`config.mk`:
```
export PLATFORM = ihp-sg13g2
export DESIGN_NAME = tetrimino_ctrl
export DESIGN_NICKNAME = d
export VERILOG_FILES = /design/src/rtl/tetris_pkg.sv /design/src/rtl/piece_collide.sv /design/src/rtl/tetrimino_ctrl.sv
export SDC_FILE = /design/constraint.sdc
export NUM_CORES = 1
export LEC_CHECK = 0
export BUFFER_PORTS_ARGS = -buffer_cell sg13g2_buf_4
export CORE_ASPECT_RATIO = 1.4
export CORE_MARGIN = 20
export CORE_UTILIZATION = 30
export DETAILED_ROUTE_END_ITERATION = 10
export MAX_ROUTING_LAYER = Metal4
export PLACE_DENSITY_LB_ADDON = 0.15
export SYNTH_ARGS = -nofsm -noshare
export SYNTH_HDL_FRONTEND = slang
export SYNTH_SLANG_ARGS = --single-unit
```
`constraint.sdc`:
```
create_clock -name clk -period 3.15 [get_ports clk]
set_input_delay 0.7875 -clock clk [delete_from_list [all_inputs] [get_ports clk]]
set_output_delay 0.7875 -clock clk [all_outputs]
set_load 0.005 [all_outputs]
```
`src/rtl/tetris_pkg.sv`:
```
// rtl/tetris_pkg.sv - shared types and default board geometry for the tetrimino controller
package tetris_pkg;

    localparam int XSIZE_DEF = 3;
    localparam int YSIZE_DEF = 3;

    typedef enum logic [2:0] {
        ST_SPAWN,
        ST_ISSUE,
        ST_SETTLE,
        ST_PLAY,
        ST_LOCK,
        ST_LOCKWAIT,
        ST_OVER
    } ctrl_state_t;

    typedef enum logic [2:0] {
        CMD_NONE,
        CMD_LOAD,
        CMD_DOWN,
        CMD_LEFT,
        CMD_RIGHT,
        CMD_LOCK
    } cmd_t;

endpackage

```
`src/rtl/piece_collide.sv`:
```
// rtl/piece_collide.sv - combinational check of four piece cells, shifted one step, against walls and locked cells
module piece_collide
    import tetris_pkg::*;
#(
    parameter int XSIZE = XSIZE_DEF,
    parameter int YSIZE = YSIZE_DEF
) (
    input  logic [3:0][XSIZE-1:0]              cx,
    input  logic [3:0][YSIZE-1:0]              cy,
    input  cmd_t                               dir,
    input  logic [2**YSIZE-1:0][2**XSIZE-1:0]  board,
    output logic                               blocked
);

    localparam logic [XSIZE-1:0] XMAX = '1;

    logic [XSIZE-1:0] nx;
    logic [YSIZE-1:0] ny;
    logic             wall;

    // The neighbour index only moves off the cell when the cell is not at the wall,
    // so a wrapped coordinate never reaches the board lookup.
    always_comb begin
        blocked = 1'b0;
        nx      = '0;
        ny      = '0;
        wall    = 1'b0;
        for (int i = 0; i < 4; i++) begin
            nx   = cx[i];
            ny   = cy[i];
            wall = 1'b0;
            case (dir)
                CMD_LEFT:  if (cx[i] == XMAX) wall = 1'b1; else nx = cx[i] + XSIZE'(1);
                CMD_RIGHT: if (cx[i] == '0)   wall = 1'b1; else nx = cx[i] - XSIZE'(1);
                CMD_DOWN:  if (cy[i] == '0)   wall = 1'b1; else ny = cy[i] - YSIZE'(1);
                default:   ;
            endcase
            if (wall || board[ny][nx]) blocked = 1'b1;
        end
    end

endmodule

```
`src/rtl/tetrimino_ctrl.sv`:
```
// rtl/tetrimino_ctrl.sv - turns buttons and gravity into load/move/lock pulses for the piece position register
module tetrimino_ctrl
    import tetris_pkg::*;
#(
    parameter int XSIZE      = XSIZE_DEF,
    parameter int YSIZE      = YSIZE_DEF,
    parameter int GRAV_TICKS = 50_000_000
) (
    input  logic                               clk,
    input  logic                               reset,
    input  logic                               btnLeft,
    input  logic                               btnRight,
    input  logic                               btnDown,
    input  logic [3:0][XSIZE-1:0]              curX,
    input  logic [3:0][YSIZE-1:0]              curY,
    input  logic                               spawnValid,
    input  logic [3:0][XSIZE-1:0]              spawnX,
    input  logic [3:0][YSIZE-1:0]              spawnY,
    input  logic [2**YSIZE-1:0][2**XSIZE-1:0]  board,
    output logic                               load,
    output logic                               down,
    output logic                               left,
    output logic                               right,
    output logic                               lock,
    output logic                               gameOver
);

    localparam int            GW        = $clog2(GRAV_TICKS);
    localparam logic [GW-1:0] GRAV_LAST = GW'(GRAV_TICKS - 1);

    ctrl_state_t   state_q, state_n;
    cmd_t          cmd_n;
    logic          blk_left, blk_right, blk_down, blk_spawn;
    logic          prev_l, prev_r, prev_d;
    logic          pend_l, pend_r, pend_d;
    logic          clr_l, clr_r, clr_d, take_tick, do_load;
    logic          tick, counting, wrap, in_over;
    logic [GW-1:0] grav_cnt;

    piece_collide #(.XSIZE(XSIZE), .YSIZE(YSIZE)) u_col_left (
        .cx(curX), .cy(curY), .dir(CMD_LEFT), .board(board), .blocked(blk_left));
    piece_collide #(.XSIZE(XSIZE), .YSIZE(YSIZE)) u_col_right (
        .cx(curX), .cy(curY), .dir(CMD_RIGHT), .board(board), .blocked(blk_right));
    piece_collide #(.XSIZE(XSIZE), .YSIZE(YSIZE)) u_col_down (
        .cx(curX), .cy(curY), .dir(CMD_DOWN), .board(board), .blocked(blk_down));
    piece_collide #(.XSIZE(XSIZE), .YSIZE(YSIZE)) u_col_spawn (
        .cx(spawnX), .cy(spawnY), .dir(CMD_NONE), .board(board), .blocked(blk_spawn));

    always_ff @(posedge clk) begin
        if (!reset) state_q <= ST_SPAWN;
        else        state_q <= state_n;
    end

    always_comb begin
        state_n   = state_q;
        cmd_n     = CMD_NONE;
        clr_l     = 1'b0;
        clr_r     = 1'b0;
        clr_d     = 1'b0;
        take_tick = 1'b0;
        do_load   = 1'b0;
        case (state_q)
            ST_SPAWN: if (spawnValid) begin
                if (blk_spawn) begin
                    state_n = ST_OVER;
                end else begin
                    state_n = ST_ISSUE;
                    cmd_n   = CMD_LOAD;
                    do_load = 1'b1;
                end
            end
            ST_ISSUE:  state_n = ST_SETTLE;
            ST_SETTLE: state_n = ST_PLAY;
            ST_PLAY: begin
                // A blocked down, whether from gravity or the soft-drop button, lands the piece.
                if (tick || pend_d) begin
                    take_tick = tick;
                    clr_d     = !tick;
                    state_n   = blk_down ? ST_LOCK : ST_ISSUE;
                    cmd_n     = blk_down ? CMD_LOCK : CMD_DOWN;
                end else if (pend_l) begin
                    clr_l = 1'b1;
                    if (!blk_left) begin
                        state_n = ST_ISSUE;
                        cmd_n   = CMD_LEFT;
                    end
                end else if (pend_r) begin
                    clr_r = 1'b1;
                    if (!blk_right) begin
                        state_n = ST_ISSUE;
                        cmd_n   = CMD_RIGHT;
                    end
                end
            end
            ST_LOCK:     state_n = ST_LOCKWAIT;
            ST_LOCKWAIT: state_n = ST_SPAWN;
            ST_OVER:     state_n = ST_OVER;
            default:     state_n = ST_SPAWN;
        endcase
    end

    assign in_over  = (state_q == ST_OVER);
    assign counting = (state_q == ST_ISSUE) || (state_q == ST_SETTLE) || (state_q == ST_PLAY);
    assign wrap     = counting && (grav_cnt == GRAV_LAST);

    always_ff @(posedge clk) begin
        if (!reset) begin
            {prev_l, prev_r, prev_d} <= '0;
            {pend_l, pend_r, pend_d} <= '0;
            grav_cnt <= '0;
            tick     <= 1'b0;
            {load, down, left, right, lock, gameOver} <= '0;
        end else begin
            prev_l <= btnLeft;
            prev_r <= btnRight;
            prev_d <= btnDown;
            pend_l <= (pend_l | (btnLeft  & ~prev_l & ~in_over)) & ~(clr_l | do_load);
            pend_r <= (pend_r | (btnRight & ~prev_r & ~in_over)) & ~(clr_r | do_load);
            pend_d <= (pend_d | (btnDown  & ~prev_d & ~in_over)) & ~(clr_d | do_load);
            if (do_load || wrap) grav_cnt <= '0;
            else if (counting)   grav_cnt <= grav_cnt + GW'(1);
            tick     <= !do_load && ((tick && !take_tick) || wrap);
            load     <= (cmd_n == CMD_LOAD);
            down     <= (cmd_n == CMD_DOWN);
            left     <= (cmd_n == CMD_LEFT);
            right    <= (cmd_n == CMD_RIGHT);
            lock     <= (cmd_n == CMD_LOCK);
            gameOver <= (state_n == ST_OVER);
        end
    end

endmodule
```
==> results by group, run 1 <==
STA
  – RSZ-0062 raised after global routing: false
  – Max Clk Rate: 0.372 GHz
  – Worst hold margin: between 0.2 and 0.3 ns
  – Worst Max-Slew Pin Slew: 0.469 ns
  – Final Cycle Share: 85.3%
  – Setup Skew: 0.00488 ns
  – Final Hold Vio Count: 0
  – Max Slew Vio Count: 0
  – Tmin final: about 2.7 ns
  – Setup violators final: 0
  – Worst slew margin: 81.3%
  – Max-fanout violation count: 0
  – Setup tns final: 0 ns

CTS
  – CTS sink count: 42
  – TritonCTS Buffers: 9
  – CTS tree: built
  – Post CTS Setup Buffer Count: 0
  – Clk Latency, worst-skew pair: ~0.16 ns
  – Clock H-tree levels: 3
  – CTS Hold Bufs: 0
  – Clk root buf: buf_16
  – Clock Path Buffers: 2
  – Worst-path clk slew: 0.02 ns
  – PostCTS Resize Cnt: 0

Synthesis
  – Most numerous cell in the Yosys netlist: buf_1
  – Yosys reg bits: 42
  – Post-synth top area share: 26.7%
  – Mapped Cells: 1,285
  – Synth warn: 1
  – Netlist cell types: 35
  – Top_reg_cell synth: dfrbpq_1
  – Synth top area cells: mux4_1 (27%), dfrbpq_1 (12%), mux2_1 (6.8%)
  – Seq/Total Area, Yosys: between 10% and 20%
  – Synthesized area per cell: between 10 and 15 sq um
  – Post-synth top cells: buf_1 (140), mux4_1 (123), nor2_1 (104), nand2_1 (89), o21ai_1 (86)
  – Yosys top cell by area: mux4_1
  – Post-Syn Area: between 15,000 and 20,000 sq um

Setup path
  – Buf/Inv on CP: 3
  – Critical Path, Cell by Cell: buf_4, buf_1, mux4_1, a21oi_1, nor4_1, nor4_1, and3_1, and4_1, nand3b_1, buf_1, nor2_1
  – Crit Path Category: input pin to register
  – CP top delay family: simple AND/OR/NAND/NOR gates
  – Worst R2R End: grav_cnt[21]$_SDFFE_PP0P_
  – Worst Path Required: ~3.2 ns
  – Max FO, Critical Path: 8
  – RR Startpoint: state_q[0]$_SDFF_PN0_
  – CP max stage delay: 0.29 ns
  – Worst EP arrival: 2.73 ns
  – R2R setup slack: approximately 0.91 ns
  – Reg2Reg Depth: 9
  – CP Launch Type: input pin
  – Slowest cell on crit path: mux4_1
  – Crit end category: register

Cells and area
  – Area growth syn-to-layout: 12.4%
  – Share of cells above drive strength 1: 12.3%
  – Fillers: 3,900
  – Multi-input gate area: 13,400 sq um
  – FF/Latch Area: 2060 sq um
  – Final Non-Filler Cells: about 1,400
  – Total Nets Final: 1,556

Placement
  – Placed insts: about 1,400
  – Buffers on Ports: 123
  – HPWL after detailed placement: 53,200 microns
  – Final RePlAce weighted congestion: 0.636

Pwr
  – Power Dens Cells: 122 nW/um^2
  – Maximum VDD drop: 2.91 mV
  – Leakage: 2460 nW

Route
  – Wire length on Metal3: about 26,000 microns
  – Vias: 11,100
  – Uppermost routed layer: Metal4
  – 1st-pass router iterations: 5
  – WL final: 64,600 microns
  – Drt wl/cell: 44.7 microns
  – WL Metal2: 33,500 microns
  – WL Metal4: 4980 microns
  – Vias per cell: 7.66
  – DRC Markers: 0
  – Iter 0 DRT Violations: 790
  – Routed Antenna Nets: 0

Global routing
  – Largest net degree at the start of global routing: 9
  – Grt total ovfl: 0
  – Vias in the first global route: 10,800
  – Antenna violations before repair: 0
  – Tot GR Track Use: 14.4%
  – First-pass GRT wire length: 91,700 microns

Min path
  – Hold Path Cell Cnt: 2
  – Hold Path Origin: pend_r$_SDFF_PN0_
  – Hold Crit Endpoint: pend_r$_SDFF_PN0_
  – Hold Path Class: register to register

Status
  – Status: finished, final reports clean

Die
  – I/O pins: 124
  – Core box area: 57,800 sq um
  – Tap cells: 0
  – Die Wd: 245 microns
  – Starting Density: 30.4%
  – Site row count: 75
  – Die area: approximately 80,000 sq um
  – Die height: roughly 330 microns

Flow run
  – Max-cap violations: 0
[registers in the layout, indices dropped and copies added, names as in the netlist]
name      cells
lock          1
left          1
prev_d        1
prev_l        1
prev_r        1
pend_l        1
down          1
right         1
gameOver      1
pend_r        1
load          1
state_q       3
grav_cnt     26
tick          1
pend_d        1
[cell usage in the layout (no fill, tap or decap), drive strengths merged]
cell       Yosys  final
a21o          13     13
a21oi         76     76
a221oi        34     34
a22oi         46     46
and2          34     34
and3           6      6
and4          11     11
antennanp      0      1
buf          212    322
dfrbpq        42     42
inv           62     68
mux2          66     66
mux4         123    123
nand2         89     89
nand2b        33     33
nand3         46     46
nand3b        17     17
nand4         26     26
nor2         106    106
nor2b         48     48
nor3          46     46
nor4          11     11
o21ai         86     86
or2           10     10
or3            6      6
or4            6      6
tiehi          1     42
xnor2         16     16
xor2          13     13
[power by group]
group / switching [mW] / total (mW) / internal [mW]
combinational: 0.561 / 1.04 / 0.482
clock: 0.172 / 0.594 / 0.420
sequential: 0.0158 / 0.774 / 0.758
[area by class of cell]
cell class,count,share of cell area (%)
inverter,62,1.72
tie,42,1.54
multi-input combinational,968,67.7
timing repair buffer,313,16.4
clock inverter,6,0.165
clock buffer,9,2.07
sequential,42,10.4
antenna,1,0.0275
[routing by layer]
layer / vias up / track usage [%]
Metal4: 0 / 0.682
Metal2: 5376 / 27.7
Metal5: - / -
Metal3: 601 / 14.8
Metal1: 5073 / -
[worst register-to-register path: cells and delay by family, from the launching register on]
family | cells | stage delay (ns)
XOR/XNOR | 1 | 0.12
flip-flops | 1 | 0.24
AND/OR/NAND/NOR | 8 | 1.76
[worst max path at each step]
stage	start	to	slack, ns	cells past startpoint
detailed placement	spawnY[8]	grav_cnt[13]$_SDFFE_PP0P_	0.31	11
floorplan	spawnY[8]	grav_cnt[10]$_SDFFE_PP0P_	0.65	14
CTS	spawnY[8]	grav_cnt[8]$_SDFFE_PP0P_	0.50	11
finish	spawnY[8]	grav_cnt[18]$_SDFFE_PP0P_	0.46	11
global route	spawnY[8]	grav_cnt[23]$_SDFFE_PP0P_	0.36	11
global placement	spawnY[8]	grav_cnt[14]$_SDFFE_PP0P_	0.35	12
[metrics by stage]
step / util, % / power (mW) / area, sq um / worst slack, ns
after global routing: 34.2 / 2.52 / 19800 / 0.358
after global placement: 33.4 / 1.81 / 19300 / 0.352
after CTS: 34.2 / 2.41 / 19800 / 0.495
after detailed placement: 33.4 / 1.80 / 19300 / 0.308
after floorplan: - / 1.49 / 17900 / 0.652
final: 34.2 / 2.41 / 19800 / 0.464
[cell families after synthesis]
kind of cell,share of synthesized area [%]
AND/OR/NAND/NOR,25.3
buffers and inverters,12.1
AO/OA/AOI/OAI,14.9
multiplexers,33.5
flip-flops,11.7
XOR/XNOR,2.40
other,0.0413
Note: power is estimated with default switching activity, not from simulation.
==> run 2: changes to the inputs <==
--- a/config.mk
+++ b/config.mk
@@ -16,2 +16,3 @@
 export SYNTH_HDL_FRONTEND = slang
+export SYNTH_HIERARCHICAL = 1
 export SYNTH_SLANG_ARGS = --single-unit
--- a/constraint.sdc
+++ b/constraint.sdc
@@ -3,2 +3,2 @@
 set_output_delay 0.7875 -clock clk [all_outputs]
-set_load 0.005 [all_outputs]
+set_load 0.01 [all_outputs]
==> results by group, run 2 <==
Status
  – Status: complete, but fails checks (was finished, final reports clean)
  – Failing checks: max-fanout violations

Global routing
  – First-pass GRT wire length: 230,000 microns (was 91,700 microns)
  – Largest net degree at the start of global routing: 51 (was 9)
  – Grt total ovfl: 0 (unchanged)
  – Antenna violations before repair: 1 (was 0)
  – Tot GR Track Use: 19.3% (was 14.4%)
  – Vias in the first global route: 27,000 (was 10,800)

Cells and area
  – Biggest register: grav_cnt (unchanged)
  – Commonest non-fill, non-tap cell in the layout: o21ai_1 (was buf_1)
  – Share of cells above drive strength 1: 8.85% (was 12.3%)
  – Largest registers: grav_cnt (26), state_q (3) (unchanged)
  – Commonest cells after routing, fill and taps aside: o21ai_1 (549), buf_1 (397), nor2_1 (308) (was buf_1 (153), mux4_1 (123), buf_4 (123))
  – Number of flip-flops in the largest register: 26 (unchanged)
  – Area growth syn-to-layout: 10.1% (was 12.4%)
  – Final instance area: 39,100 sq um (was 19,800 sq um)
  – Total Nets Final: 3,955 (was 1,556)

STA
  – Max Slew Vio Count: 0 (unchanged)
  – Final Cycle Share: 95.0% (was 85.3%)
  – Max-fanout violation count: 1 (was 0)
  – Worst slew margin: 73.6% (was 81.3%)
  – Setup tns final: 0 ns (unchanged)
  – Worst Max-Slew Pin Slew: 0.662 ns (was 0.469 ns)
  – Setup Skew: 0.00448 ns (was 0.00488 ns)
  – Tmin final: 2.99 ns (was 2.69 ns)
  – Final Hold Vio Count: 0 (unchanged)
  – Setup violators final: 0 (unchanged)
  – Worst hold margin: 0.308 ns (was 0.285 ns)
  – Max Clk Rate: 0.334 GHz (was 0.372 GHz)
  – RSZ-0062 raised after global routing: false (unchanged)

Synthesis
  – Top_reg_cell synth: dfrbpq_1 (unchanged)
  – Synthesized area per cell: 10.3 sq um (was 13.7 sq um)
  – Post-synth top area share: 14.0% (was 26.7%)
  – Seq/Total Area, Yosys: 5.79% (was 11.7%)
  – Netlist cell types: 42 (was 35)
  – Most numerous cell in the Yosys netlist: o21ai_1 (was buf_1)
  – Post-Syn Area: 35,500 sq um (was 17,600 sq um)
  – Mapped Cells: 3,456 (was 1,285)
  – Synth warn: 7 (was 1)
  – Yosys reg bits: 42 (unchanged)
  – Yosys top cell by area: o21ai_1 (was mux4_1)
  – Post-synth top cells: o21ai_1 (549), nor2_1 (308), a21oi_1 (261), nor3_1 (230), buf_1 (190) (was buf_1 (140), mux4_1 (123), nor2_1 (104), nand2_1 (89), o21ai_1 (86))
  – Synth top area cells: o21ai_1 (14%), a221oi_1 (6.9%), a21oi_1 (6.7%) (was mux4_1 (27%), dfrbpq_1 (12%), mux2_1 (6.8%))

Setup path
  – CP max stage delay: 0.29 ns (about the same)
  – Critical Path, Cell by Cell: buf_4, buf_1, buf_1, and2_1, o21ai_1, o21ai_1, a221oi_1, a21o_1, a221oi_1, or3_1, nand4_1, nand3b_1, buf_1, nor2b_1, nand2b_1, o21ai_1, a21oi_1, nor4_1 (was buf_4, buf_1, mux4_1, a21oi_1, nor4_1, nor4_1, and3_1, and4_1, nand3b_1, buf_1, nor2_1)
  – Worst EP arrival: 3.03 ns (was 2.73 ns)
  – R2R setup slack: 1.47 ns (was 0.91 ns)
  – CP Launch Type: input pin (unchanged)
  – Reg2Reg Depth: 5 (was 9)
  – Crit end category: register (unchanged)
  – Worst R2R End: grav_cnt[13]$_SDFFE_PP0P_ (was grav_cnt[21]$_SDFFE_PP0P_)
  – Worst Path Required: 3.19 ns (about the same)
  – Slowest cell on crit path: nand3b_1 (was mux4_1)
  – Crit Path Category: input pin to register (unchanged)
  – RR Startpoint: grav_cnt[3]$_SDFFE_PP0P_ (was state_q[0]$_SDFF_PN0_)
  – Max FO, Critical Path: 7 (was 8)

CTS
  – Worst-path clk slew: 0.02 ns (about the same)
  – Clock Path Buffers: 2 (unchanged)
  – CTS tree: built (unchanged)
  – TritonCTS Buffers: 9 (unchanged)
  – CTS sink count: 42 (unchanged)
  – PostCTS Resize Cnt: 0 (unchanged)
  – Clock H-tree levels: 3 (unchanged)
  – Clk Latency, worst-skew pair: 0.16 ns (about the same)
  – Clk root buf: buf_16 (unchanged)

Die
  – Starting Density: 30.3% (was 30.4%)
  – I/O pins: 124 (unchanged)
  – Die area: 148,000 sq um (was 79,800 sq um)
  – Tap cells: 0 (unchanged)
  – Core box area: 117,000 sq um (was 57,800 sq um)
  – Die Wd: 331 microns (was 245 microns)
  – Site row count: 107 (was 75)
  – Die height: 447 microns (was 326 microns)

Placement
  – HPWL after detailed placement: 130,000 microns (was 53,200 microns)
  – Buffers on Ports: 123 (unchanged)
  – Final RePlAce weighted congestion: 0.742 (was 0.636)
  – DP Area: 38,600 sq um (was 19,300 sq um)

Route
  – 1st-pass router iterations: 5 (unchanged)
  – Routed Antenna Nets: 0 (unchanged)
  – Vias per cell: 7.91 (was 7.66)
  – Uppermost routed layer: Metal4 (unchanged)
  – WL Metal2: 69,700 microns (was 33,500 microns)
  – Drt wl/cell: 43.3 microns (was 44.7 microns)
  – WL Metal4: 28,200 microns (was 4980 microns)
  – Vias: 30,400 (was 11,100)
  – Iter 0 DRT Violations: 4,038 (was 790)
  – WL final: 166,000 microns (was 64,600 microns)
  – DRC Markers: 0 (unchanged)
  – Wire length on Metal3: 68,500 microns (was 26,100 microns)

Flow run
  – Max-cap violations: 0 (unchanged)

Min path
  – Hold Path Class: register to register (unchanged)
  – Hold Path Origin: grav_cnt[23]$_SDFFE_PP0P_ (was pend_r$_SDFF_PN0_)
  – Hold Crit Endpoint: grav_cnt[23]$_SDFFE_PP0P_ (was pend_r$_SDFF_PN0_)
  – Hold Path Cell Cnt: 2 (unchanged)

Pwr
  – Leakage: 4960 nW (was 2460 nW)
  – Maximum VDD drop: 1.57 mV (was 2.91 mV)
  – Power Dens Cells: 91.1 nW/um^2 (was 122 nW/um^2)
[run 2: cell types whose count changed after synthesis, moves of 68 or more]
cell	before	now
nand2b_1	33	177
nor2_1	104	308
nand2_1	89	167
a221oi_1	34	169
mux4_1	123	12
inv_1	61	179
or2_1	10	79
a22oi_1	46	114
a21oi_1	76	261
o21ai_1	86	549
nor3_1	42	230
nand3_1	46	175
[run 2: how the worst max path moves through the flow]
stage / from / end / depth (start not counted)
2_1_floorplan: spawnY[3] / grav_cnt[0]$_SDFFE_PP0P_ / 16
3_3_place_gp: curY[4] / gameOver$_SDFF_PN0_ / 18
3_5_place_dp: curY[4] / gameOver$_SDFF_PN0_ / 18
4_1_cts: curY[4] / gameOver$_SDFF_PN0_ / 18
5_1_grt: curY[4] / gameOver$_SDFF_PN0_ / 18
6_report: curY[4] / gameOver$_SDFF_PN0_ / 18
[run 2: where the power goes]
part,internal [mW],total [mW],switching [mW]
combinational,0.768,2.20,1.43
sequential,0.751,0.765,0.0141
clock,0.420,0.597,0.172
total,1.94,3.56,1.62
[run 2: per-stage QoR]
step,cells,power (mW),util [%],setup slack (ns)
floorplan,3532,2.06,-,0.405
global placement,3821,2.84,32.9,-0.00402
detailed placement,3821,2.82,32.9,-0.000436
CTS,3836,3.43,33.3,0.162
global route,3841,3.74,33.3,0.0167
finish,3842,3.56,33.3,0.159
[run 2: area by class of cell]
cell class / count / area, sq um
sequential: 42 / 2060
antenna: 1 / 5.44
clock inverter: 6 / 32.7
clock buffer: 9 / 408
timing repair buffer: 650 / 6090
inverter: 183 / 1000
tie: 78 / 566
fill: 8396 / 78300
multi-input combinational: 2873 / 29000
[run 2: cell families (layout without fill, tap and decap cells)]
family,Yosys count,after routing,synth area share (%)
AND/OR/NAND/NOR,1564,1564,40.1
AO/OA/AOI/OAI,1174,1174,34.0
buffers and inverters,539,848,12.7
multiplexers,112,112,6.39
flip-flops,42,42,5.79
XOR/XNOR,23,23,0.939
other,2,79,0.0408
[run 2: worst max-delay path: cells and delay by family]
kind                   cells  cell delay (ns)
and+or+nand+nor            7             0.91
buffers and inverters      4             0.57
AOI/OAI and AO/OA          7             0.75
[run 2: layer usage]
layer   vias to the layer above  global-route usage (%)
Metal5                        -                       -
Metal4                        0                    3.91
Metal3                     2695                    20.5
Metal2                    14400                    33.1
Metal1                    13300                       -
[run 2: repair_timing]
item,in CTS,in global routing
endpoints found under the setup margin,0,22
setup buffers,0,5
hold buffers,0,0
